The PDK used here is ASAP7 with modified .lib files: the timing, capacitance and power values were changed, while the .lef, .gds and wire RC files are unchanged. All results below are for the modified .lib, and differ from what the original PDK gives.

## src/rtl/noc_flit_pkg.sv

```systemverilog
// Shared flit layout constants and packetizer state type.
// Defaults match the fabric port configuration used by noc_writer.
package noc_flit_pkg;

    localparam int DEF_WIDTH            = 36;
    localparam int DEF_N                = 16;
    localparam int DEF_NUM_VC           = 2;
    localparam int DEF_MAX_FLITS        = 4;
    localparam int DEF_ASSIGNED_VC      = 0;

    localparam int DEF_ADDRESS_WIDTH    = $clog2(DEF_N);
    localparam int DEF_VC_ADDRESS_WIDTH = $clog2(DEF_NUM_VC);

    localparam int DATA_WIDTH = DEF_WIDTH - 3 - DEF_VC_ADDRESS_WIDTH
                              - DEF_ADDRESS_WIDTH;

    localparam int VALID_POS  = DEF_WIDTH - 1;
    localparam int HEAD_POS   = DEF_WIDTH - 2;
    localparam int TAIL_POS   = DEF_WIDTH - 3;
    localparam int VC_POS     = DEF_WIDTH - 4;
    localparam int DEST_POS   = DEF_WIDTH - 4 - DEF_VC_ADDRESS_WIDTH;

    typedef enum logic {
        IDLE = 1'b0,
        SEND = 1'b1
    } state_e;

endpackage

```

## src/rtl/flit_formatter.sv

```systemverilog
// Packs head/tail/vc/dest/data into one flit; the valid bit is always set.
// Purely combinational so depacketizer checks can reuse the same layout.
module flit_formatter #(
    parameter  int WIDTH            = 36,
    parameter  int VC_ADDRESS_WIDTH = 1,
    parameter  int ADDRESS_WIDTH    = 4,
    localparam int DATA_WIDTH       = WIDTH - 3 - VC_ADDRESS_WIDTH
                                    - ADDRESS_WIDTH
) (
    input  logic                        i_head,
    input  logic                        i_tail,
    input  logic [VC_ADDRESS_WIDTH-1:0] i_vc,
    input  logic [ADDRESS_WIDTH-1:0]    i_dest,
    input  logic [DATA_WIDTH-1:0]       i_data,
    output logic [WIDTH-1:0]            o_flit
);

    assign o_flit = {1'b1, i_head, i_tail, i_vc, i_dest, i_data};

endmodule

```

## src/rtl/noc_packetizer.sv

```systemverilog
// Splits one accepted multi-flit packet into stamped NoC flits and
// writes them in order into the afifo, stalling while it is full.
module noc_packetizer
    import noc_flit_pkg::*;
#(
    parameter  int WIDTH            = DEF_WIDTH,
    parameter  int N                = DEF_N,
    parameter  int NUM_VC           = DEF_NUM_VC,
    parameter  int MAX_FLITS        = DEF_MAX_FLITS,
    parameter  int ASSIGNED_VC      = DEF_ASSIGNED_VC,
    localparam int ADDRESS_WIDTH    = $clog2(N),
    localparam int VC_ADDRESS_WIDTH = $clog2(NUM_VC),
    localparam int LEN_WIDTH        = $clog2(MAX_FLITS) + 1,
    localparam int DWIDTH           = WIDTH - 3 - VC_ADDRESS_WIDTH
                                    - ADDRESS_WIDTH
) (
    input  logic                        clk,
    input  logic                        rst,
    input  logic [MAX_FLITS*DWIDTH-1:0] i_packet_in,
    input  logic [ADDRESS_WIDTH-1:0]    i_dest_in,
    input  logic [LEN_WIDTH-1:0]        i_length_in,
    input  logic                        i_valid_in,
    output logic                        o_ready_out,
    output logic [WIDTH-1:0]            o_flit_out,
    output logic                        o_write_en,
    input  logic                        i_full_in
);

    localparam logic [VC_ADDRESS_WIDTH-1:0] VC_VAL =
        VC_ADDRESS_WIDTH'(ASSIGNED_VC);

    state_e                        r_state;
    state_e                        w_state_nxt;
    logic [MAX_FLITS*DWIDTH-1:0]   r_payload;
    logic [ADDRESS_WIDTH-1:0]      r_dest;
    logic [LEN_WIDTH-1:0]          r_len;
    logic [LEN_WIDTH-1:0]          r_idx;

    logic [LEN_WIDTH-1:0]          w_len_norm;
    logic [DWIDTH-1:0]             w_data;
    logic [WIDTH-1:0]              w_flit;
    logic                          w_head;
    logic                          w_tail;
    logic                          w_write;
    logic                          w_ready;
    logic                          w_accept;

    assign w_head   = (r_idx == '0);
    assign w_tail   = (r_idx == r_len - LEN_WIDTH'(1));
    assign w_accept = i_valid_in & w_ready;

    always_comb begin
        w_len_norm = i_length_in;
        if (i_length_in == '0) begin
            w_len_norm = LEN_WIDTH'(1);
        end else if (i_length_in > LEN_WIDTH'(MAX_FLITS)) begin
            w_len_norm = LEN_WIDTH'(MAX_FLITS);
        end
    end

    always_comb begin
        w_data = '0;
        for (int k = 0; k < MAX_FLITS; k++) begin
            if (r_idx == LEN_WIDTH'(k)) begin
                w_data = r_payload[k*DWIDTH +: DWIDTH];
            end
        end
    end

    // A tail write frees the slot, so a waiting packet is taken on the
    // same edge and SEND continues without a bubble.
    always_comb begin
        w_state_nxt = r_state;
        w_write     = 1'b0;
        w_ready     = 1'b0;
        unique case (r_state)
            IDLE: begin
                w_ready = 1'b1;
                if (i_valid_in) begin
                    w_state_nxt = SEND;
                end
            end
            SEND: begin
                w_write = ~i_full_in;
                w_ready = w_tail & ~i_full_in;
                if (w_write && w_tail && !i_valid_in) begin
                    w_state_nxt = IDLE;
                end
            end
        endcase
    end

    always_ff @(posedge clk or negedge rst) begin
        if (!rst) begin
            r_state   <= IDLE;
            r_payload <= '0;
            r_dest    <= '0;
            r_len     <= LEN_WIDTH'(1);
            r_idx     <= '0;
        end else begin
            r_state <= w_state_nxt;
            if (w_accept) begin
                r_payload <= i_packet_in;
                r_dest    <= i_dest_in;
                r_len     <= w_len_norm;
                r_idx     <= '0;
            end else if (w_write && !w_tail) begin
                r_idx <= r_idx + LEN_WIDTH'(1);
            end
        end
    end

    flit_formatter #(
        .WIDTH            (WIDTH),
        .VC_ADDRESS_WIDTH (VC_ADDRESS_WIDTH),
        .ADDRESS_WIDTH    (ADDRESS_WIDTH)
    ) u_fmt (
        .i_head (w_head),
        .i_tail (w_tail),
        .i_vc   (VC_VAL),
        .i_dest (r_dest),
        .i_data (w_data),
        .o_flit (w_flit)
    );

    assign o_flit_out  = (r_state == SEND) ? w_flit : '0;
    assign o_write_en  = w_write;
    assign o_ready_out = w_ready;

endmodule
```

## config.mk

```make
export PLATFORM = asap7
export DESIGN_NAME = noc_packetizer
export DESIGN_NICKNAME = d
export VERILOG_FILES = /design/src/rtl/noc_flit_pkg.sv /design/src/rtl/flit_formatter.sv /design/src/rtl/noc_packetizer.sv
export SDC_FILE = /design/constraint.sdc
export NUM_CORES = 1
export LEC_CHECK = 0
export BUFFER_PORTS_ARGS = -buffer_cell BUFx2_ASAP7_75t_R
export CORE_ASPECT_RATIO = 0.8
export CORE_UTILIZATION = 47
export CORNER = TC
export DETAILED_ROUTE_END_ITERATION = 8
export PLACE_DENSITY_LB_ADDON = 0.25
export SYNTH_ARGS = -nofsm -noshare
export SYNTH_HDL_FRONTEND = slang
export SYNTH_HIERARCHICAL = 1
export SYNTH_MINIMUM_KEEP_SIZE = 0
export SYNTH_SLANG_ARGS = --single-unit
export TC_NLDM_LIB_FILES = /design/modified/asap7sc7p5t_AO_RVT_TT_nldm_211120.lib /design/modified/asap7sc7p5t_INVBUF_RVT_TT_nldm_220122.lib /design/modified/asap7sc7p5t_OA_RVT_TT_nldm_211120.lib /design/modified/asap7sc7p5t_SIMPLE_RVT_TT_nldm_211120.lib /design/modified/asap7sc7p5t_SEQ_RVT_TT_nldm_220123.lib
```

## constraint.sdc

```tcl
# times in ps, capacitances in fF
create_clock -name clk -period 170 [get_ports clk]
set_input_delay 8.5 -clock clk [delete_from_list [all_inputs] [get_ports clk]]
set_output_delay 8.5 -clock clk [all_outputs]
set_load 0.5 [all_outputs]
```

## asap7_excerpts/config.mk

```make
# From asap7/config.mk (excerpt)
# A value set with ?= is a default, which the design's own settings replace.
export DONT_USE_CELLS          = *x1p*_ASAP7* *xp*_ASAP7*
export DONT_USE_CELLS          += SDF* ICG*
export IO_PLACER_H             ?= M4
export IO_PLACER_V             ?= M5
export PLACE_DENSITY ?= 0.60
export MIN_ROUTING_LAYER       ?= M2
export MIN_CLK_ROUTING_LAYER   ?= M4
export MAX_ROUTING_LAYER       ?= M7
```

## asap7_excerpts/tech.lef

```lef
# From asap7/lef/asap7_tech_1x_201209.lef (excerpt)
LAYER M2
  TYPE ROUTING ;
  DIRECTION HORIZONTAL ;
  WIDTH 0.018 ;
  PITCH 0.045 0.036 ;
END M2
LAYER M3
  TYPE ROUTING ;
  DIRECTION VERTICAL ;
  PITCH 0.036 ;
  WIDTH 0.018 ;
END M3
LAYER M4
  TYPE ROUTING ;
  DIRECTION HORIZONTAL ;
  PITCH 0.048 ;
  WIDTH 0.024 ;
END M4
LAYER M5
  TYPE ROUTING ;
  DIRECTION VERTICAL ;
  PITCH 0.048 ;
  WIDTH 0.024 ;
END M5
LAYER M6
  TYPE ROUTING ;
  DIRECTION HORIZONTAL ;
  PITCH 0.064 ;
  WIDTH 0.032 ;
END M6
LAYER M7
  TYPE ROUTING ;
  DIRECTION VERTICAL ;
  PITCH 0.064 ;
  WIDTH 0.032 ;
  TYPE ROUTING ;
  DIRECTION VERTICAL ;
END M7
# From asap7/lef/asap7sc7p5t_28_R_1x_220121a.lef (excerpt)
SITE asap7sc7p5t
  CLASS CORE ;
  SIZE 0.054 BY 0.270 ;
END asap7sc7p5t
```

## asap7_excerpts/setRC.tcl

```tcl
# From asap7/setRC.tcl (excerpt)
# kohm/um and fF/um, for estimates until the routed wires are extracted.
set_layer_rc -layer M2 -resistance 4.62311E-02 -capacitance 1.84542E-01
set_layer_rc -layer M3 -resistance 3.63251E-02 -capacitance 1.53955E-01
set_layer_rc -layer M4 -resistance 2.03083E-02 -capacitance 1.89434E-01
set_layer_rc -layer M5 -resistance 1.93005E-02 -capacitance 1.71593E-01
set_layer_rc -layer M6 -resistance 1.18619E-02 -capacitance 1.76146E-01
set_layer_rc -layer M7 -resistance 1.25311E-02 -capacitance 1.47030E-01
set_wire_rc -signal -resistance 3.23151E-02 -capacitance 1.73323E-01
set_wire_rc -clock -resistance 5.13971E-02 -capacitance 1.44549E-01
```

## asap7_excerpts/modified/cells.lib

```liberty
/* modified .lib (not the original values) */
/* An excerpt, not the whole library; the values are the modified ones that the flow read. It holds,
   for a selection of cell families, the type with the most total area after synthesis of the first
   run. Some cells of the worst setup path after synthesis of the first run are included. Delay
   tables are given for some arcs of that path, cut to the rows and columns near its slews and
   loads. Further tables are examples, with their first few index points only. All files have the
   units and conditions of the first. Other cells, attributes and tables are omitted. */
/* /design/modified/asap7sc7p5t_AO_RVT_TT_nldm_211120.lib (modified) */
library (asap7sc7p5t_AO_RVT_TT_nldm_211120) {
  delay_model : table_lookup;
  capacitive_load_unit (1,ff);
  leakage_power_unit : "1pW";
  time_unit : "1ps";
  voltage_unit : "1V";
  nom_voltage : 0.7;
  lu_table_template (delay_template_7x7_x1) {
    variable_1 : input_net_transition;
    variable_2 : total_output_net_capacitance;
  }
  cell (AO21x1_ASAP7_75t_R) {
    area : 0.08748;
    leakage_power () {
      value : 169.866;
    }
    pin (Y) {
      direction : output;
      function : "(A1 * A2) + (B)";
      timing () {
        related_pin : "A1";
        timing_sense : positive_unate;
        timing_type : combinational;
        cell_fall (delay_template_7x7_x1) {
          index_1 ("5, 10, 20");
          index_2 ("0.72, 1.44");
          values ( \
            "16.3536, 18.8749", \
            "17.5699, 20.0945", \
            "20.2747, 22.7895" \
          );
        }
      }
    }
    pin (A1) {
      direction : input;
      capacitance : 0.411459;
    }
    pin (A2) {
      direction : input;
      capacitance : 0.421815;
    }
    pin (B) {
      direction : input;
      capacitance : 0.422345;
    }
  }
}
/* /design/modified/asap7sc7p5t_INVBUF_RVT_TT_nldm_220122.lib (modified) */
library (asap7sc7p5t_INVBUF_RVT_TT_nldm_211120) {
  lu_table_template (delay_template_7x7_x1) {
    variable_1 : input_net_transition;
    variable_2 : total_output_net_capacitance;
  }
  power_lut_template (power_template_7x7_x1) {
    variable_1 : input_transition_time;
    variable_2 : total_output_net_capacitance;
  }
  cell (BUFx2_ASAP7_75t_R) {
    area : 0.0729;
    leakage_power () {
      value : 173.261;
    }
    pin (Y) {
      direction : output;
      function : "A";
      internal_power () {
        related_pin : "A";
        rise_power (power_template_7x7_x1) {
          index_1 ("5, 10");
          index_2 ("1.44, 2.88, 5.76");
          values ( \
            "0.272855, 0.285903, 0.297686", \
            "0.267132, 0.279097, 0.292441" \
          );
        }
      }
    }
    pin (A) {
      direction : input;
      capacitance : 0.373995;
    }
  }
  cell (BUFx3_ASAP7_75t_R) {
    area : 0.08748;
    pin (Y) {
      direction : output;
      function : "A";
      timing () {
        related_pin : "A";
        timing_sense : positive_unate;
        timing_type : combinational;
        cell_rise (delay_template_7x7_x1) {
          index_1 ("5, 10");
          index_2 ("1.44, 2.88, 5.76");
          values ( \
            "9.66162, 11.1781, 13.8375", \
            "10.778, 12.287, 14.9447" \
          );
        }
      }
    }
    pin (A) {
      direction : input;
      capacitance : 0.440713;
    }
  }
  cell (INVx1_ASAP7_75t_R) {
    area : 0.04374;
    leakage_power () {
      value : 49.624;
    }
    pin (Y) {
      direction : output;
      function : "!A";
    }
    pin (A) {
      direction : input;
      capacitance : 0.539337;
    }
  }
  cell (INVx2_ASAP7_75t_R) {
    area : 0.05832;
    pin (Y) {
      direction : output;
      function : "!A";
      timing () {
        related_pin : "A";
        timing_sense : negative_unate;
        timing_type : combinational;
        cell_fall (delay_template_7x7_x1) {
          index_1 ("5, 10");
          index_2 ("1.44, 2.88");
          values ( \
            "3.6636, 5.19783", \
            "4.67823, 6.2972" \
          );
        }
      }
    }
    pin (A) {
      direction : input;
      capacitance : 1.03774;
    }
  }
}
/* /design/modified/asap7sc7p5t_OA_RVT_TT_nldm_211120.lib (modified) */
library (asap7sc7p5t_OA_RVT_TT_nldm_211120) {
  lu_table_template (delay_template_7x7_x1) {
    variable_1 : input_net_transition;
    variable_2 : total_output_net_capacitance;
  }
  power_lut_template (power_template_7x7_x1) {
    variable_1 : input_transition_time;
    variable_2 : total_output_net_capacitance;
  }
  cell (OA211x2_ASAP7_75t_R) {
    area : 0.11664;
    pin (Y) {
      direction : output;
      function : "(A1 * B * C) + (A2 * B * C)";
      timing () {
        related_pin : "A1";
        timing_sense : positive_unate;
        timing_type : combinational;
        cell_rise (delay_template_7x7_x1) {
          index_1 ("5, 10");
          index_2 ("1.44, 2.88");
          values ( \
            "18.7554, 21.7403", \
            "19.76, 22.7485" \
          );
        }
      }
    }
    pin (A1) {
      direction : input;
      capacitance : 0.385593;
    }
    pin (A2) {
      direction : input;
      capacitance : 0.408357;
    }
    pin (B) {
      direction : input;
      capacitance : 0.311111;
    }
    pin (C) {
      direction : input;
      capacitance : 0.319519;
    }
  }
  cell (OA222x2_ASAP7_75t_R) {
    area : 0.17496;
    leakage_power () {
      value : 187.66;
    }
    pin (Y) {
      direction : output;
      function : "(A1 * B1 * C1) + (A1 * B1 * C2) + (A1 * B2 * C1) + (A1 * B2 * C2) + (A2 * B1 * C1) + (A2 * B1 * C2) + (A2 * B2 * C1) + (A2 * B2 * C2)";
      internal_power () {
        related_pin : "C2";
        when : "(!A1 * A2 * !B1 * B2 * !C1)";
        rise_power (power_template_7x7_x1) {
          index_1 ("5, 10");
          index_2 ("1.44, 2.88");
          values ( \
            "0.135947, 0.13884", \
            "0.135751, 0.137884" \
          );
        }
      }
    }
    pin (A1) {
      direction : input;
      capacitance : 0.465366;
    }
    pin (A2) {
      direction : input;
      capacitance : 0.43089;
    }
    pin (B1) {
      direction : input;
      capacitance : 0.430232;
    }
    pin (B2) {
      direction : input;
      capacitance : 0.39414;
    }
    pin (C1) {
      direction : input;
      capacitance : 0.433301;
    }
    pin (C2) {
      direction : input;
      capacitance : 0.406998;
    }
  }
}
/* /design/modified/asap7sc7p5t_SIMPLE_RVT_TT_nldm_211120.lib (modified) */
library (asap7sc7p5t_SIMPLE_RVT_TT_nldm_211120) {
  lu_table_template (delay_template_7x7_x1) {
    variable_1 : input_net_transition;
    variable_2 : total_output_net_capacitance;
  }
  cell (AND2x2_ASAP7_75t_R) {
    area : 0.08748;
    leakage_power () {
      value : 235.164;
    }
    pin (Y) {
      direction : output;
      function : "(A * B)";
    }
    pin (A) {
      direction : input;
      capacitance : 0.502659;
    }
    pin (B) {
      direction : input;
      capacitance : 0.547375;
    }
  }
  cell (AND2x4_ASAP7_75t_R) {
    area : 0.1458;
    pin (Y) {
      direction : output;
      function : "(A * B)";
      timing () {
        related_pin : "A";
        timing_sense : positive_unate;
        timing_type : combinational;
        cell_fall (delay_template_7x7_x1) {
          index_1 ("5, 10");
          index_2 ("2.88, 5.76");
          values ( \
            "11.961, 13.8716", \
            "13.0439, 14.9585" \
          );
        }
      }
    }
    pin (A) {
      direction : input;
      capacitance : 1.06373;
    }
    pin (B) {
      direction : input;
      capacitance : 1.02587;
    }
  }
  cell (NAND2x1_ASAP7_75t_R) {
    area : 0.08748;
    leakage_power () {
      value : 128.642;
    }
    pin (Y) {
      direction : output;
      function : "(!A) + (!B)";
      timing () {
        related_pin : "A";
        timing_sense : negative_unate;
        timing_type : combinational;
        cell_rise (delay_template_7x7_x1) {
          index_1 ("5, 10");
          index_2 ("0.72, 1.44");
          values ( \
            "5.81118, 7.47113", \
            "6.7718, 8.48624" \
          );
        }
      }
    }
    pin (A) {
      direction : input;
      capacitance : 0.683226;
    }
    pin (B) {
      direction : input;
      capacitance : 0.683328;
    }
  }
  cell (NOR2x1_ASAP7_75t_R) {
    area : 0.08748;
    leakage_power () {
      value : 82.8834;
    }
    pin (Y) {
      direction : output;
      function : "(!A * !B)";
      timing () {
        related_pin : "A";
        timing_sense : negative_unate;
        timing_type : combinational;
        cell_rise (delay_template_7x7_x1) {
          index_1 ("5, 10, 20");
          index_2 ("0.72, 1.44");
          values ( \
            "5.60268, 7.29635", \
            "6.51035, 8.2174", \
            "7.95149, 9.85099" \
          );
        }
      }
    }
    pin (A) {
      direction : input;
      capacitance : 0.75102;
    }
    pin (B) {
      direction : input;
      capacitance : 0.762885;
    }
  }
  cell (OR3x1_ASAP7_75t_R) {
    area : 0.08748;
    leakage_power () {
      value : 107.677;
    }
    pin (Y) {
      direction : output;
      function : "(A) + (B) + (C)";
      timing () {
        related_pin : "C";
        timing_sense : positive_unate;
        timing_type : combinational;
        cell_fall (delay_template_7x7_x1) {
          index_1 ("5, 10");
          index_2 ("1.44, 2.88");
          values ( \
            "27.1207, 32.2305", \
            "28.0969, 33.2141" \
          );
        }
      }
    }
    pin (A) {
      direction : input;
      capacitance : 0.63883;
    }
    pin (B) {
      direction : input;
      capacitance : 0.597307;
    }
    pin (C) {
      direction : input;
      capacitance : 0.597616;
    }
  }
  cell (TIEHIx1_ASAP7_75t_R) {
    area : 0.04374;
    leakage_power () {
      value : 1.20126;
    }
    pin (H) {
      direction : output;
      function : "1";
    }
  }
  cell (XNOR2x1_ASAP7_75t_R) {
    area : 0.17496;
    leakage_power () {
      value : 171.938;
    }
    pin (Y) {
      direction : output;
      function : "(A * B) + (!A * !B)";
      timing () {
        related_pin : "A";
        timing_sense : positive_unate;
        timing_type : combinational;
        when : "B";
        cell_rise (delay_template_7x7_x1) {
          index_1 ("5, 10");
          index_2 ("0.72, 1.44, 2.88");
          values ( \
            "10.102, 11.2408, 13.0579", \
            "10.8543, 11.943, 13.8019" \
          );
        }
      }
    }
    pin (A) {
      direction : input;
      capacitance : 1.27643;
    }
    pin (B) {
      direction : input;
      capacitance : 1.27373;
    }
  }
}
/* /design/modified/asap7sc7p5t_SEQ_RVT_TT_nldm_220123.lib (modified) */
library (asap7sc7p5t_SEQ_RVT_TT_nldm_220123) {
  lu_table_template (delay_template_7x7) {
    variable_1 : input_net_transition;
    variable_2 : total_output_net_capacitance;
  }
  power_lut_template (passive_power_template_7x1) {
    variable_1 : input_transition_time;
  }
  cell (DFFASRHQNx1_ASAP7_75t_R) {
    area : 0.37908;
    leakage_power () {
      value : 346.266;
    }
    pin (QN) {
      direction : output;
      function : "IQN";
      timing () {
        related_pin : "CLK";
        timing_sense : non_unate;
        timing_type : rising_edge;
        cell_rise (delay_template_7x7) {
          index_1 ("5, 10, 20");
          index_2 ("0.72, 1.44");
          values ( \
            "38.9774, 42.9192", \
            "40.2881, 44.2287", \
            "42.8382, 46.7919" \
          );
        }
      }
    }
    pin (CLK) {
      direction : input;
      capacitance : 0.342545;
      internal_power () {
        when : "(!D * !RESETN * !SETN * !QN)";
        rise_power (passive_power_template_7x1) {
          index_1 ("5, 10");
          values ( \
            "0.232302, 0.229774" \
          );
        }
      }
    }
    pin (D) {
      direction : input;
      capacitance : 0.415642;
    }
    pin (RESETN) {
      direction : input;
      capacitance : 0.547445;
    }
    pin (SETN) {
      direction : input;
      capacitance : 0.798793;
    }
    ff (IQN,IQNN) {
      clear : "!SETN";
      clocked_on : "CLK";
      next_state : "!D";
      preset : "!RESETN";
    }
  }
}
```

# results with the modified .lib
# Yosys cells after proc, flatten, opt, wreduce, memory -nomap -nowiden
# Index checks and enable logic that the tools add are counted.
[totals] register_bits=123 out_inout_bits=38
[classes] addsub=2 n_lt_le_gt_ge=1 eq_ne=4 muxes=14 bitwise=4 n_reduce_logical=8
[ops] op="2-to-1 mux 28 bit" count=4
[ops] op="2-to-1 mux 36 bit" count=1
[ops] op="2-to-1 mux 3 bit" count=4
[ops] op="equality test 3 x 2 -> 1 bit (second input constant)" count=2
[ops] op="zero test 3 bit" count=2
[ops] op="one-hot mux 1 bit (2 select lines)" count=2
[ops] op="adder 3 x 1 -> 3 bit (second input constant)" count=1
[ops] op="equality test 3 x 1 -> 1 bit (second input constant)" count=1
[ops] op="equality test 3 bit" count=1
[ops] op="greater-than comparator 3 bit (second input constant)" count=1
[ops] op="logical AND 1 bit" count=3
[ops] op="2-to-1 mux 1 bit" count=3
[ops] op="subtractor 3 x 1 -> 3 bit (second input constant)" count=1
[ops] op="AND 1 bit" count=2
[ops] op="zero test 1 bit" count=2
[ops] op="NOT 1 bit" count=2
[ops] op="nonzero test 2 bit" count=1

# Depth between registers and ports, before layout
# Gate-level depths: netlist of the first run.
[depth] ltp_word=6 mapped_depth=11 depth_no_buf=6

# Modules after synthesis
# Netlist of the first run, hierarchy kept.
[modules_own_cells] mod="noc_packetizer" instances=1 cells_each=1271 area_each_um2=158.076
[modules_own_cells] mod="flit_formatter" instances=1 cells_each=37 area_each_um2=2.668

# Worst setup path after synthesis of the first run
# Ideal clock, no wire load.
[synth_timing] path_type="flip-flop to flip-flop" startpoint="register r_len[0]" endpoint="register r_payload[28]" arrival_ps=184.0 slack_ps=-27.6 stages_incl_launch_ff=12 period_less_slack_ps=197.6 path_cell_list="DFFASRHQNx1 -> BUFx6f -> INVx2 -> OR3x1 -> AO21x1 -> BUFx6f -> AND2x4 -> INVx3 -> BUFx6f -> BUFx3 -> OA211x2 -> BUFx6f"
[synth_between] elab_chain_len=5
[synth_lines] element="from (decl)" line="noc_packetizer.sv:36" source="logic [LEN_WIDTH-1:0] r_len;"
[synth_lines] element="from (signal assigned)" line="noc_packetizer.sv:105" source="r_len <= w_len_norm;"
[synth_lines] element="subtractor 3 x 1 -> 3 bit" line="noc_packetizer.sv:49" source="assign w_tail = (r_idx == r_len - LEN_WIDTH'(1));"
[synth_lines] element="equality test 3 bit" line="noc_packetizer.sv:49"
[synth_lines] element="AND 1 bit" line="noc_packetizer.sv:85" source="w_ready = w_tail & ~i_full_in;"
[synth_lines] element="one-hot mux 1 bit (2 select lines)" line="noc_packetizer.sv:76" source="unique case (r_state)"
[synth_lines] element="AND 1 bit" line="noc_packetizer.sv:50" source="assign w_accept = i_valid_in & w_ready;"
[synth_lines] element="to (signal assigned)" line="noc_packetizer.sv:103" source="r_payload <= i_packet_in;"
[synth_lines] element="to (decl)" line="noc_packetizer.sv:34" source="logic [MAX_FLITS*DWIDTH-1:0] r_payload;"
# Every way passes these cells.
# A chain may end at the register's enable or synchronous reset.

# Final worst setup path of the first run
[layout_timing] startpoint="register r_idx[0]" endpoint="output port o_flit_out[10]"
[layout_between] elab_chain_len=6
[layout_lines] element="from (decl)" line="noc_packetizer.sv:37" source="logic [LEN_WIDTH-1:0] r_idx;"
[layout_lines] element="from (signal assigned)" line="noc_packetizer.sv:108" source="r_idx <= r_idx + LEN_WIDTH'(1);"
[layout_lines] element="zero test 3 bit" line="noc_packetizer.sv:64" source="if (r_idx == LEN_WIDTH'(k)) begin"
[layout_lines] element="2-to-1 mux 28 bit (3 in series)" line="noc_packetizer.sv:64"
[layout_lines] element="2-to-1 mux 28 bit (*)" line="noc_packetizer.sv:64"
[layout_lines] element="2-to-1 mux 36 bit (*)" line="noc_packetizer.sv:126" source="assign o_flit_out = (r_state == SEND) ? w_flit : '0;"
[layout_lines] element="to (decl)" line="noc_packetizer.sv:24" source="output logic [WIDTH-1:0] o_flit_out,"
# Mark *: on every way between the ends. The rest lies on a longest branch, timed or not.

# Use of the excerpt's cells after synthesis of the first run
[synth_cells_by_type] cell="DFFASRHQNx1" count=123 area_um2=46.627
[synth_cells_by_type] cell="OA222x2" count=115 area_um2=20.120
[synth_cells_by_type] cell="BUFx2" count=261 area_um2=19.027
[synth_cells_by_type] cell="OA211x2" count=122 area_um2=14.230
[synth_cells_by_type] cell="OR3x1" count=125 area_um2=10.935
[synth_cells_by_type] cell="AO21x1" count=122 area_um2=10.673
[synth_cells_by_type] cell="NAND2x1" count=119 area_um2=10.410
[synth_cells_by_type] cell="INVx1" count=125 area_um2=5.468
[synth_cells_by_type] cell="AND2x2" count=40 area_um2=3.499
[synth_cells_by_type] cell="BUFx3" count=19 area_um2=1.662
[synth_cells_by_type] cell="INVx2" count=3 area_um2=0.175
[synth_cells_by_type] cell="NOR2x1" count=2 area_um2=0.175
[synth_cells_by_type] cell="XNOR2x1" count=1 area_um2=0.175
[synth_cells_by_type] cell="AND2x4" count=1 area_um2=0.146
[synth_cells_by_type] cell="TIEHIx1" count=2 area_um2=0.087
[synth_cells_by_type] cell="types not in the excerpt (23)" count=128 area_um2=17.336
[synth_cells_by_type] cell="total" count=1308 area_um2=160.744

# Worst setup path after synthesis of the first run, arc by arc
# Ideal clock, no wire load.
[synth_path_start] path_type="flip-flop to flip-flop" launch_clk_at_ps=0.0
[synth_path_arcs] cell="DFFASRHQNx1" pins="CLK -> QN" edge_in_out="rise -> rise" input_slew_ps=0.0 fanout=1 load_fF=0.84 cell_delay_ps=38.3 t_out_ps=38.3
[synth_path_arcs] cell="BUFx6f" pins="A -> Y" edge_in_out="rise -> rise" input_slew_ps=15.4 fanout=7 load_fF=4.14 cell_delay_ps=12.1 t_out_ps=50.5
[synth_path_arcs] cell="INVx2" pins="A -> Y" edge_in_out="rise -> fall" input_slew_ps=6.6 fanout=4 load_fF=2.21 cell_delay_ps=4.8 t_out_ps=55.3
[synth_path_arcs] cell="OR3x1" pins="C -> Y" edge_in_out="fall -> fall" input_slew_ps=5.8 fanout=3 load_fF=1.63 cell_delay_ps=28.0 t_out_ps=83.3
[synth_path_arcs] cell="AO21x1" pins="A1 -> Y" edge_in_out="fall -> fall" input_slew_ps=15.6 fanout=1 load_fF=0.84 cell_delay_ps=19.5 t_out_ps=102.8
[synth_path_arcs] cell="BUFx6f" pins="A -> Y" edge_in_out="fall -> fall" input_slew_ps=8.9 fanout=10 load_fF=6.20 cell_delay_ps=12.5 t_out_ps=115.3
[synth_path_arcs] cell="AND2x4" pins="A -> Y" edge_in_out="fall -> fall" input_slew_ps=7.4 fanout=4 load_fF=2.69 cell_delay_ps=12.4 t_out_ps=127.6
[synth_path_arcs] cell="INVx3" pins="A -> Y" edge_in_out="fall -> rise" input_slew_ps=5.9 fanout=9 load_fF=3.83 cell_delay_ps=5.9 t_out_ps=133.5
[synth_path_arcs] cell="BUFx6f" pins="A -> Y" edge_in_out="rise -> rise" input_slew_ps=8.5 fanout=10 load_fF=4.39 cell_delay_ps=10.8 t_out_ps=144.3
[synth_path_arcs] cell="BUFx3" pins="A -> Y" edge_in_out="rise -> rise" input_slew_ps=6.8 fanout=10 load_fF=3.82 cell_delay_ps=12.4 t_out_ps=156.8
[synth_path_arcs] cell="OA211x2" pins="A1 -> Y" edge_in_out="rise -> rise" input_slew_ps=9.8 fanout=1 load_fF=0.84 cell_delay_ps=18.5 t_out_ps=175.3
[synth_path_arcs] cell="BUFx6f" pins="A -> Y" edge_in_out="rise -> rise" input_slew_ps=8.5 fanout=1 load_fF=0.42 cell_delay_ps=8.7 t_out_ps=184.0
[synth_capture] arrival_ps=184.0 t_required_ps=156.4 slack_ps=-27.6

# results with the modified .lib
==> results of run 1 <==
-- repair_timing --
item                                    4_1_cts  5_1_grt
pin swaps                                    16       78
endpoints found under the setup margin      156      158
hold buffers                                  7       33
gates resized for setup                      78       46
gates cloned                                 12       14
setup buffers                                16       21
endpoints found under the hold margin        66       33
-- routing by layer --
layer  global-route usage  routed length (um)  vias up
M3                  0.266                2410     1656
M5                 0.0281                 139        2
M1                      -                   -     4842
M2                  0.333                1640     7748
M6                      0                   3        0
M7                      0                   0        -
M4                 0.0576                 955      163
-- area by class of cell --
cell class / count / area (um2) / area share
Tap cell: 120 / 3.50 / 0.0186
Clock buffer: 19 / 4.24 / 0.0225
Clock inverter: 13 / 0.962 / 0.00511
Multi-Input combinational cell: 732 / 81.9 / 0.435
Inverter: 129 / 5.85 / 0.0311
Timing Repair Buffer: 344 / 39.6 / 0.211
Sequential cell: 123 / 46.6 / 0.248
Tie cell: 125 / 5.47 / 0.0291
-- layout by cell type, fill, tap and decap left out, types with 36 or more instances in the layout --
cell type      n
TIEHIx1      124
OA211x2      122
NAND2x1      119
INVx1        122
OA222x2      115
DFFASRHQNx1  123
AND2x2        36
AO21x1       121
BUFx6f       108
OR3x1        125
BUFx2        180
-- critical path, cell delays in order (launching register included) --
cell	delay, ps
DFFASRHQNx1	42
BUFx6f	14
BUFx12f	10
AND3x2	13
BUFx6f	12
AO32x1	28
AO221x1	32
AND2x2	14
BUFx3	10
-- metrics by stage --
stage	instances	area (um2)	worst slack (ps)	util	total power (W)
after floorplan	1430	167	-23.0	-	0.00376
after global placement	1474	167	-19.6	0.499	0.00378
after detailed placement	1474	167	-21.7	0.499	0.00380
after CTS	1541	180	-63.0	0.537	0.00568
after global routing	1605	188	-70.2	0.563	0.00639
final	1605	188	-62.7	0.563	0.00625
-- kinds of logic (layout without fill, tap and decap cells) --
logic type | after synthesis | count (layout)
other | 3 | 125
xor gates and xnor gates | 3 | 3
DFF | 123 | 123
and+or+nand+nor | 305 | 305
buffers and inverters | 450 | 505
AOI/OAI and AO/OA | 424 | 424
-- power by group --
part           switching, W  internal (W)
logic               0.00142       0.00257
clock network      0.000340      0.000862
registers          0.000164      0.000896
-- how the worst max path moves through the flow --
stage | endpoint | from
floorplan | r_payload[28] | r_idx[0]
global placement | r_payload[3] | r_idx[0]
detailed placement | r_payload[7] | r_idx[0]
CTS | o_flit_out[10] | r_idx[0]
global route | o_flit_out[10] | r_idx[0]
finish | o_flit_out[10] | r_idx[0]
-- state kept, by name (all words and copies together), names as in the netlist --
signal and flops:
r_payload 112, r_idx 3, r_state 1, r_dest 4, r_len 3
==> metrics.txt, run 1 <==
# TYPE chip_impl_metric gauge
chip_impl_metric{name="start_util",unit=""} 0.481
chip_impl_info{name="violations",value="negative setup slack"} 1
chip_impl_metric{name="setup_viol",unit=""} 156
chip_impl_info{name="synth_area_leaders",value="DFFASRHQNx1 29%, OA222x2 13%, BUFx2 12%, OA211x2 8.9%, OR3x1 6.8%"} 1
chip_impl_metric{name="synth.avg_cell_area",unit="um2"} 0.123
chip_impl_metric{name="synth_xor_area_frac",unit=""} 0.00308
chip_impl_info{name="setup.worst_path.class",value="reg -> out"} 1
chip_impl_metric{name="detailed_router_iteration_count_before_antenna_repair",unit=""} 4
chip_impl_metric{name="tritoncts.num_buffers",unit=""} 17
chip_impl_metric{name="minimum_hold_slack",unit="ps"} 1.23
chip_impl_metric{name="slew_viol_final",unit=""} 0
chip_impl_metric{name="die_y",unit="um"} 18.5
chip_impl_metric{name="design.core.area",unit="um2"} 334
chip_impl_metric{name="synth.top_cell.area_share",unit=""} 0.290
chip_impl_metric{name="core.rowCount",unit=""} 60
chip_impl_metric{name="ys_warn_count",unit=""} 33
chip_impl_metric{name="overflow",unit=""} 0
chip_impl_metric{name="synthSimpleGateAreaFrac",unit=""} 0.168
chip_impl_metric{name="worst_skew_pair.late_latency",unit="ps"} 47
chip_impl_metric{name="initialDrtViolationCount",unit=""} 467
chip_impl_metric{name="cp_data_required_time",unit="ps"} 162
chip_impl_metric{name="netlist-cell-type-count",unit=""} 38
chip_impl_info{name="synth_most_common_cell",value="BUFx2"} 1
chip_impl_metric{name="num_vias",unit=""} 14411
chip_impl_info{name="synth_top_flop_cell",value="DFFASRHQNx1"} 1
chip_impl_metric{name="area_growth",unit="%"} 17.1
chip_impl_metric{name="tightest_slew",unit="ps"} 102
chip_impl_metric{name="final.setup_skew",unit="ps"} 2.79
chip_impl_metric{name="wire_length_per_cell_after_detailed_routing",unit="um"} 3.20
chip_impl_metric{name="postSynthCellCount",unit=""} 1308
chip_impl_metric{name="globalplace.congestion",unit=""} 0.602
chip_impl_metric{name="max_clock_freq",unit="MHz"} 4300
chip_impl_info{name="worstHoldPathType",value="in -> async"} 1
chip_impl_metric{name="overall_routed_net_length",unit="um"} 5140
chip_impl_metric{name="finalWorstPathRequiredPeriod",unit="ps"} 233
chip_impl_metric{name="clkSinkCount",unit=""} 123
chip_impl_metric{name="post_synth_fa_ha_maj_area_fraction",unit=""} 0
chip_impl_info{name="critical_path.endpoint_type",value="output pin"} 1
chip_impl_metric{name="timing.max_cap.violations",unit=""} 0
chip_impl_metric{name="setup.reg_to_reg.worst_slack",unit="ps"} -40
chip_impl_metric{name="boundaryPins",unit=""} 161
chip_impl_metric{name="grt_max_degree",unit=""} 88
chip_impl_metric{name="share_of_final_layout_standard_cells_stronger_than_drive_strength_1",unit=""} 0.456
chip_impl_metric{name="hold_viol",unit=""} 0
chip_impl_info{name="synth_common_cells",value="261 x BUFx2, 125 x INVx1, 125 x OR3x1, 123 x DFFASRHQNx1"} 1
chip_impl_metric{name="fin_tns_setup",unit="ps"} -6075
chip_impl_info{name="cts_root_buf",value="BUFx4"} 1
chip_impl_metric{name="r2r.worst_path.cells",unit=""} 11
chip_impl_metric{name="floorplan.die_area",unit="um2"} 420
chip_impl_metric{name="detailed_place_hpwl",unit="um"} 3380
chip_impl_metric{name="grt_use_total",unit=""} 0.139
chip_impl_metric{name="synth-compound-area-share",unit=""} 0.334
chip_impl_metric{name="diodes",unit=""} 0
chip_impl_metric{name="flops_latches_synth",unit=""} 123
chip_impl_info{name="worstSetupStartpointType",value="register"} 1
chip_impl_info{name="outcome",value="finished with violations"} 1
chip_impl_metric{name="antenna_violating_nets_post_route",unit=""} 0
chip_impl_metric{name="final.period_utilization",unit=""} 1.37
chip_impl_metric{name="finalNetCount",unit=""} 1595
chip_impl_info{name="rr_startpoint",value="r_idx[0]"} 1
chip_impl_info{name="tritoncts",value="built"} 1
chip_impl_metric{name="synth-async-reset-ratio",unit=""} 1.00
chip_impl_metric{name="residual_drc_count",unit=""} 0
chip_impl_info{name="worst_r2r_endpoint",value="r_payload[84]"} 1
chip_impl_metric{name="post_synth_instance_area",unit="um2"} 161
chip_impl_metric{name="clock_pin_slew_worst_setup_and_hold_paths",unit="ps"} 9
chip_impl_metric{name="drt-vias-per-instance",unit=""} 8.98
chip_impl_metric{name="synth.yosys.seq_area_share",unit=""} 0.290
chip_impl_metric{name="relSlewSlack",unit=""} 0.681
chip_impl_metric{name="ctsLongestPathBuffers",unit=""} 2
chip_impl_metric{name="number_of_global_route_vias_before_repair",unit=""} 11951
chip_impl_info{name="cell_type_with_the_highest_aggregate_area_in_the_netlist",value="DFFASRHQNx1"} 1
chip_impl_metric{name="first_pass_grt_wire_length",unit="um"} 7190
chip_impl_metric{name="power.density_cell_area",unit="nW/um2"} 33200
chip_impl_metric{name="cts-htree-levels",unit=""} 4
chip_impl_metric{name="setup_slack",unit="ps"} -62.7
chip_impl_info{name="grt_setup_unrepaired",value="true"} 1
chip_impl_metric{name="worst_ir_drop_vdd",unit="uV"} 13800
chip_impl_info{name="synth_comb_area_leader",value="compound AO/OA/AOI/OAI gates"} 1
chip_impl_metric{name="buffer_ports.inserted",unit=""} 159
chip_impl_metric{name="dieWidth",unit="um"} 22.7
chip_impl_metric{name="timing.critical_path.fanout_max",unit=""} 7
chip_impl_metric{name="static-leakage-power",unit="nW"} 219
chip_impl_metric{name="fillers",unit=""} 1700
chip_impl_metric{name="cp.arrival",unit="ps"} 224
Power figures use the tool's default switching activity.
==> inputs of run 2 (changes only) <==
Settings changed: SYNTH_HIERARCHICAL 1 to unset, SYNTH_MINIMUM_KEEP_SIZE 0 to unset.
Clock period 170 ps to 301 ps, I/O delays scaled along.
# results with the modified .lib
==> run 2 against run 1 <==
  * The flow now finishes without violations
  * Clock power down 38%
  * Worst hold slack better by 1.3 ps
  * Wire length down 18%
  * Non-clock buffer count down 142
  * Combinational power down 68%
  * Core utilization down 4.8 points
  * Synthesized cell count down 5.1%
  * Global-route usage down 1.8 points
  * Clock skew up 0.14 ps
  * First-iteration DRC count up 13%
  * Critical path type unchanged
  * Critical endpoint is now o_flit_out[33]
  * Largest cell class unchanged
==> metrics.txt, run 2 <==
# TYPE chip_impl_metric gauge
chip_impl_metric{name="drt-vias-per-instance",unit=""} 8.89
chip_impl_metric{name="power.density_cell_area",unit="nW/um2"} 16200
chip_impl_info{name="reg_top3",value="r_payload: 112 flops, r_dest: 4 flops"} 1
chip_impl_info{name="critPathSlowestCell",value="DFFASRHQNx1"} 1
chip_impl_info{name="critical_path.cell_chain",value="INVx2 > OR3x1 > AO21x2 > NAND2x1 > BUFx6f > AND2x2 > BUFx2"} 1
chip_impl_metric{name="setup_viol",unit=""} 0
chip_impl_metric{name="timing.critical_path.fanout_max",unit=""} 48
chip_impl_info{name="setup.worst_path.class",value="reg -> out"} 1
chip_impl_metric{name="timing.max_cap.violations",unit=""} 0
chip_impl_info{name="worstSetupStartpointType",value="register"} 1
chip_impl_metric{name="final.period_utilization",unit=""} 0.939
chip_impl_metric{name="detailed_router_iteration_count_before_antenna_repair",unit=""} 4
chip_impl_metric{name="cp.arrival",unit="ps"} 268
chip_impl_metric{name="post_synth_instance_area",unit="um2"} 156
chip_impl_metric{name="slew_viol_final",unit=""} 0
chip_impl_metric{name="overall_routed_net_length",unit="um"} 4200
chip_impl_metric{name="ys_warn_count",unit=""} 1
chip_impl_metric{name="design.core.area",unit="um2"} 323
chip_impl_metric{name="clkSinkCount",unit=""} 123
chip_impl_metric{name="netlist-cell-type-count",unit=""} 33
chip_impl_metric{name="wire_length_per_cell_after_detailed_routing",unit="um"} 2.88
chip_impl_metric{name="globalplace.congestion",unit=""} 0.552
chip_impl_metric{name="finalNetCount",unit=""} 1450
chip_impl_metric{name="floorplan.die_area",unit="um2"} 408
chip_impl_metric{name="overflow",unit=""} 0
chip_impl_metric{name="route.layer.m2.wl",unit="um"} 1490
chip_impl_metric{name="num_vias",unit=""} 12960
chip_impl_metric{name="postSynthCellCount",unit=""} 1241
chip_impl_metric{name="layout.cells.non_filler",unit=""} 1458
chip_impl_metric{name="grt_max_degree",unit=""} 73
chip_impl_info{name="critical_path.endpoint_type",value="output pin"} 1
chip_impl_metric{name="cp_data_required_time",unit="ps"} 286
chip_impl_metric{name="synth.yosys.seq_area_share",unit=""} 0.300
chip_impl_metric{name="worst_path_bufs_invs",unit=""} 3
chip_impl_metric{name="postCtsResizedCells",unit=""} 0
chip_impl_metric{name="postLayoutCoreUtil",unit=""} 0.515
chip_impl_info{name="worst_path_dominant_cell_family",value="simple AND/OR/NAND/NOR gates"} 1
chip_impl_metric{name="share_of_final_layout_standard_cells_stronger_than_drive_strength_1",unit=""} 0.386
chip_impl_metric{name="residual_drc_count",unit=""} 0
chip_impl_metric{name="flops_latches_synth",unit=""} 123
chip_impl_metric{name="core.rowCount",unit=""} 59
chip_impl_info{name="cell_type_with_the_highest_aggregate_area_in_the_netlist",value="DFFASRHQNx1"} 1
chip_impl_metric{name="cts-htree-levels",unit=""} 4
chip_impl_metric{name="start_util",unit=""} 0.481
chip_impl_metric{name="synth-async-reset-ratio",unit=""} 1.00
chip_impl_metric{name="diodes",unit=""} 0
chip_impl_metric{name="initialDrtViolationCount",unit=""} 527
chip_impl_metric{name="clock_pin_slew_worst_setup_and_hold_paths",unit="ps"} 9
chip_impl_metric{name="hold_viol",unit=""} 0
chip_impl_info{name="grt_setup_unrepaired",value="false"} 1
chip_impl_metric{name="static-leakage-power",unit="nW"} 151
chip_impl_info{name="tritoncts",value="built"} 1
chip_impl_info{name="synth_common_cells",value="136 x BUFx2, 127 x OR3x1, 125 x INVx1, 123 x AO21x1, 123 x DFFASRHQNx1"} 1
chip_impl_metric{name="relSlewSlack",unit=""} 0.398
chip_impl_metric{name="final.setup_skew",unit="ps"} 2.93
chip_impl_metric{name="boundaryPins",unit=""} 161
chip_impl_metric{name="tightest_slew",unit="ps"} 193
chip_impl_info{name="synth_top_flop_cell",value="DFFASRHQNx1"} 1
chip_impl_metric{name="fin_tns_setup",unit="ps"} 0
chip_impl_metric{name="fillers",unit=""} 1725
chip_impl_info{name="largest-register",value="r_payload"} 1
chip_impl_metric{name="m3WireLength",unit="um"} 2100
chip_impl_info{name="layout.cells.most_common_list",value="163 x BUFx2, 127 x OR3x1, 123 x DFFASRHQNx1, 123 x TIEHIx1"} 1
chip_impl_metric{name="finalWorstPathRequiredPeriod",unit="ps"} 283
chip_impl_info{name="synth_area_leaders",value="DFFASRHQNx1 30%, OA222x2 13%, OA211x2 9.1%, OR3x1 7.1%, AO21x1 6.9%"} 1
chip_impl_metric{name="worst_ir_drop_vdd",unit="uV"} 7420
chip_impl_metric{name="first_pass_grt_wire_length",unit="um"} 6340
chip_impl_info{name="layout_commonest_cell",value="BUFx2"} 1
chip_impl_info{name="top_layer",value="M5"} 1
chip_impl_metric{name="buffer_ports.inserted",unit=""} 159
chip_impl_metric{name="worst_skew_pair.late_latency",unit="ps"} 45
chip_impl_metric{name="number_of_global_route_vias_before_repair",unit=""} 11159
chip_impl_info{name="outcome",value="finished clean"} 1
chip_impl_metric{name="synth.top_cell.area_share",unit=""} 0.300
chip_impl_metric{name="detailed_place_hpwl",unit="um"} 2660
chip_impl_metric{name="max_clock_freq",unit="MHz"} 3540
chip_impl_info{name="synth_most_common_cell",value="BUFx2"} 1
chip_impl_metric{name="area_growth",unit="%"} 7.05
chip_impl_metric{name="largest_register_ffs",unit=""} 112
chip_impl_metric{name="detailroute.wirelength.m4",unit="um"} 499
chip_impl_metric{name="dieWidth",unit="um"} 22.3
chip_impl_info{name="cts_root_buf",value="BUFx4"} 1
chip_impl_metric{name="die_y",unit="um"} 18.3
chip_impl_info{name="worstHoldPathType",value="in -> reg"} 1
chip_impl_metric{name="synth.avg_cell_area",unit="um2"} 0.125
chip_impl_metric{name="ctsLongestPathBuffers",unit=""} 2
chip_impl_metric{name="tritoncts.num_buffers",unit=""} 17
chip_impl_metric{name="antenna_violating_nets_post_route",unit=""} 0
chip_impl_metric{name="grt_use_total",unit=""} 0.122
chip_impl_metric{name="dpl.cell_count",unit=""} 1422
chip_impl_metric{name="crit_path_max_incr_delay",unit="ps"} 60
run 2: cell types whose count changed after synthesis, moves of 4 or more:
cell and change:
BUFx4f +9, AO221x1 -28, BUFx12f -4, BUFx3 +87
AND2x2 -35, OA21x2 +28, BUFx2 -125, AO32x1 -27
BUFx6f -31, NOR2x1 +6, OAI22x1 +56
run 2: layer usage:
layer / up-vias / track usage
M6: 0 / 0
M3: 1088 / 0.246
M2: 7215 / 0.288
M4: 133 / 0.0330
M1: 4524 / -
M7: - / 0
M5: 0 / 0.0261
run 2: kinds of logic after synthesis:
logic type | after synthesis | share of synthesized area
AO/OA/AOI/OAI | 452 | 0.369
buffers and inverters | 385 | 0.172
AND/OR/NAND/NOR | 276 | 0.156
flip-flops | 123 | 0.300
XOR/XNOR | 3 | 0.00319
other | 2 | 0.000562
run 2: path summary, 6_finish.rpt:
check	cells past startpoint	start	slack, ps	endpoint
max in group asynchronous	5	rst	230	r_len[0]
hold reg to reg	2	r_payload[27]	62	r_payload[27]
hold / removal	4	i_packet_in[56]	3	r_payload[56]
setup reg to reg	5	r_state	47	r_payload[86]
setup / recovery	7	r_len[0]	18	o_flit_out[33]
min in group asynchronous	4	rst	7	r_payload[30]
run 2: power breakdown:
part / leakage (nW) / switching (W) / total, W / internal, W
Clock: 10.2 / 0.000183 / 0.000743 / 0.000560
Combinational: 119 / 0.000612 / 0.00128 / 0.000664
Sequential: 21.5 / 0.000166 / 0.000672 / 0.000507
run 2: area by class of cell:
cell class / instances / area, um2 / share of cell area
Tap cell: 118 / 3.44 / 0.0207
Tie cell: 124 / 5.42 / 0.0326
Multi-Input combinational cell: 731 / 82.2 / 0.493
Clock buffer: 23 / 5.03 / 0.0302
Sequential cell: 123 / 46.6 / 0.280
Clock inverter: 9 / 0.598 / 0.00359
Timing Repair Buffer: 202 / 17.6 / 0.105
Inverter: 128 / 5.70 / 0.0342
run 2: tightest hold or removal path, cell delays in order:
cell and delay [ps]:
BUFx2 9, INVx1 6, AND3x1 15, AOI211x1 12
run 2: metrics by stage:
stage	power [W]	area [um2]	worst slack (ps)	hold WS [ps]
floorplan	0.00197	161	105	-5.22
finish	0.00269	167	18.2	2.55
detailed placement	0.00194	161	68.2	35.2
global placement	0.00192	161	68.5	36.2
global route	0.00278	167	8.57	0.707
CTS	0.00268	167	25.9	1.42
run 2: what timing repair did:
action	in CTS	in global routing
hold endpoints to repair	37	0
hold buffers	4	0
setup buffers	0	0
setup endpoints to repair	0	0
==> inputs of run 3 (changes only) <==
Settings changed: GPL_TIMING_DRIVEN set to 0, PLACE_DENSITY set to 0.67, PLACE_DENSITY_LB_ADDON 0.25 to unset.
# results with the modified .lib
==> run 3 against run 2 <==
  * Sequential share of layout area down 2.5 points
  * Die area unchanged
  * Fmax up 13%
  * Final cell count up 15%
  * Wire length up 8.5%
  * Critical path depth up 1
  * Clock skew down 0.39 ps
  * Critical path type unchanged
==> metrics.txt, run 3 (synthesized netlist as in run 2, its figures left out) <==
# TYPE chip_impl_metric gauge
chip_impl_metric{name="initialDrtViolationCount",unit=""} 485
chip_impl_metric{name="final.setup_skew",unit="ps"} 2.54
chip_impl_metric{name="residual_drc_count",unit=""} 0
chip_impl_metric{name="power.density_cell_area",unit="nW/um2"} 16800
chip_impl_metric{name="first_pass_grt_wire_length",unit="um"} 6760
chip_impl_info{name="layout.cells.most_common_list",value="299 x BUFx2, 127 x OR3x1, 125 x INVx1"} 1
chip_impl_metric{name="area_growth",unit="%"} 17.5
chip_impl_metric{name="worst_ir_drop_vdd",unit="uV"} 6250
chip_impl_metric{name="grt_max_degree",unit=""} 48
chip_impl_metric{name="final.period_utilization",unit=""} 0.833
chip_impl_metric{name="power_frac_seq",unit=""} 0.217
chip_impl_info{name="layout_commonest_cell",value="BUFx2"} 1
chip_impl_metric{name="detailroute.wirelength.m4",unit="um"} 601
chip_impl_metric{name="detailed_router_iteration_count_before_antenna_repair",unit=""} 4
chip_impl_metric{name="setup_viol",unit=""} 0
chip_impl_metric{name="tritoncts.num_buffers",unit=""} 17
chip_impl_metric{name="start_util",unit=""} 0.481
chip_impl_metric{name="register_area",unit="um2"} 46.6
chip_impl_metric{name="power_switching",unit="W"} 0.00102
chip_impl_metric{name="share_of_final_layout_standard_cells_stronger_than_drive_strength_1",unit=""} 0.470
chip_impl_metric{name="overflow",unit=""} 0
chip_impl_metric{name="hold_viol",unit=""} 0
chip_impl_metric{name="diodes",unit=""} 0
chip_impl_metric{name="dpl-instance-area",unit="um2"} 176
chip_impl_metric{name="wire_length_per_cell_after_detailed_routing",unit="um"} 2.72
chip_impl_metric{name="drt-vias-per-instance",unit=""} 8.29
chip_impl_info{name="outcome",value="finished clean"} 1
chip_impl_metric{name="m3WireLength",unit="um"} 2110
chip_impl_metric{name="number_of_global_route_vias_before_repair",unit=""} 12148
chip_impl_metric{name="clock_pin_slew_worst_setup_and_hold_paths",unit="ps"} 8
chip_impl_info{name="largest-register",value="r_payload"} 1
chip_impl_info{name="grt_setup_unrepaired",value="false"} 1
chip_impl_info{name="reg_top3",value="r_payload: 112 flops, r_dest: 4 flops"} 1
chip_impl_metric{name="num_vias",unit=""} 13898
chip_impl_metric{name="clkSinkCount",unit=""} 123
chip_impl_metric{name="core.rowCount",unit=""} 59
chip_impl_metric{name="finalNetCount",unit=""} 1669
chip_impl_metric{name="buffer_ports.inserted",unit=""} 157
chip_impl_info{name="worstHoldPathType",value="in -> async"} 1
chip_impl_metric{name="switching_share",unit=""} 0.331
chip_impl_metric{name="finalWorstPathRequiredPeriod",unit="ps"} 251
chip_impl_metric{name="design.core.area",unit="um2"} 323
chip_impl_info{name="tritoncts",value="built"} 1
chip_impl_metric{name="largest_register_ffs",unit=""} 112
chip_impl_metric{name="static-leakage-power",unit="nW"} 184
chip_impl_metric{name="fin_tns_setup",unit="ps"} 0
chip_impl_metric{name="grt_use_total",unit=""} 0.132
chip_impl_metric{name="globalplace.congestion",unit=""} 0.581
chip_impl_metric{name="power.internal",unit="W"} 0.00206
chip_impl_metric{name="boundaryPins",unit=""} 161
chip_impl_metric{name="postLayoutCoreUtil",unit=""} 0.565
chip_impl_info{name="critical_path.endpoint_type",value="output pin"} 1
chip_impl_metric{name="relSlewSlack",unit=""} 0.733
chip_impl_metric{name="die_y",unit="um"} 18.3
chip_impl_metric{name="antenna_violating_nets_post_route",unit=""} 0
chip_impl_metric{name="cts_setup_buffers",unit=""} 0
chip_impl_metric{name="max_clock_freq",unit="MHz"} 3990
chip_impl_metric{name="tightest_slew",unit="ps"} 85.4
chip_impl_metric{name="timing.max_cap.violations",unit=""} 0
chip_impl_metric{name="route.layer.m2.wl",unit="um"} 1730
chip_impl_metric{name="overall_routed_net_length",unit="um"} 4560
chip_impl_info{name="setup.worst_path.class",value="reg -> out"} 1
chip_impl_metric{name="cts-htree-levels",unit=""} 4
chip_impl_metric{name="dieWidth",unit="um"} 22.3
chip_impl_metric{name="multi_input_area",unit="um2"} 82.2
chip_impl_metric{name="detailed_place_hpwl",unit="um"} 3460
chip_impl_metric{name="ctsLongestPathBuffers",unit=""} 2
chip_impl_metric{name="power_frac_comb",unit=""} 0.532
chip_impl_metric{name="worst_skew_pair.late_latency",unit="ps"} 46
chip_impl_metric{name="cp.arrival",unit="ps"} 236
chip_impl_info{name="worstSetupStartpointType",value="register"} 1
chip_impl_info{name="cts_root_buf",value="BUFx4"} 1
chip_impl_metric{name="slew_viol_final",unit=""} 0
chip_impl_metric{name="fillers",unit=""} 1871
chip_impl_metric{name="power_frac_clock",unit=""} 0.251
chip_impl_metric{name="cp_data_required_time",unit="ps"} 286
chip_impl_metric{name="floorplan.die_area",unit="um2"} 408
chip_impl_metric{name="timing.critical_path.fanout_max",unit=""} 10
chip_impl_metric{name="final_cell_area",unit="um2"} 183
[run 3: routing by layer]
metal,global-route usage,up-vias,part of all wire
M1,-,4962,-
M2,0.330,7652,0.38
M3,0.249,1160,0.46
M4,0.0400,122,0.13
M5,0.0290,2,0.025
M6,0,0,0.00066
M7,0,-,0
[run 3: path summary, 6_finish.rpt]
| kind | from | endpoint | slack, ps | cells after the start |
|---|---|---|---|---|
| hold / removal | rst | r_payload[63] | 6 | 4 |
| min in group clk | i_valid_in | r_len[0] | 10 | 4 |
| setup reg to reg | r_idx[0] | r_payload[38] | 69 | 9 |
| hold reg to reg | r_payload[56] | r_payload[56] | 66 | 2 |
| setup / recovery | r_idx[0] | o_flit_out[33] | 50 | 8 |
| max in group asynchronous | rst | r_payload[78] | 223 | 6 |
[run 3: layout make-up]
cell class | instances | share of cell area
well taps | 118 | 0.0188
multi-input cells | 731 | 0.450
clock buffers | 22 | 0.0284
repair buffers | 164 | 0.0681
inverters | 128 | 0.0309
clock inverters | 10 | 0.00423
plain buffers | 257 | 0.115
flip-flops and latches | 123 | 0.255
tie cells | 124 | 0.0297
[run 3: stage by stage]
stage	power [W]	hold slack, ps	std cells	worst slack, ps
final	0.00307	5.59	1677	50.1
after global routing	0.00317	5.84	1677	39.6
after CTS	0.00306	5.16	1677	50.3
after detailed placement	0.00229	35.4	1640	77.0
after global placement	0.00227	47.5	1638	76.2
after floorplan	0.00197	-5.22	1363	105
[run 3: critical path: stages (launching register included)]
cell,delay [ps]
DFFASRHQNx1,40
BUFx4f,14
INVx2,8
OR3x1,28
AO21x1,25
NAND2x1,22
BUFx2,24
AND2x2,14
BUFx2,10
[run 3: power by group through the flow]
| stage | sequential [W] | combinational [W] | clock (W) |
|---|---|---|---|
| 4_1_cts | 0.000666 | 0.00162 | 0.000775 |
| 3_3_place_gp | 0.000667 | 0.00160 | 0 |
| 3_5_place_dp | 0.000669 | 0.00162 | 0 |
| 6_report | 0.000667 | 0.00164 | 0.000772 |
| 2_1_floorplan | 0.000631 | 0.00134 | 0 |
| 5_1_grt | 0.000678 | 0.00170 | 0.000792 |
[run 3: timing repair]
item,in CTS,in global routing
hold buffers,5,0
resized for setup,0,0
hold endpoints to repair,43,0
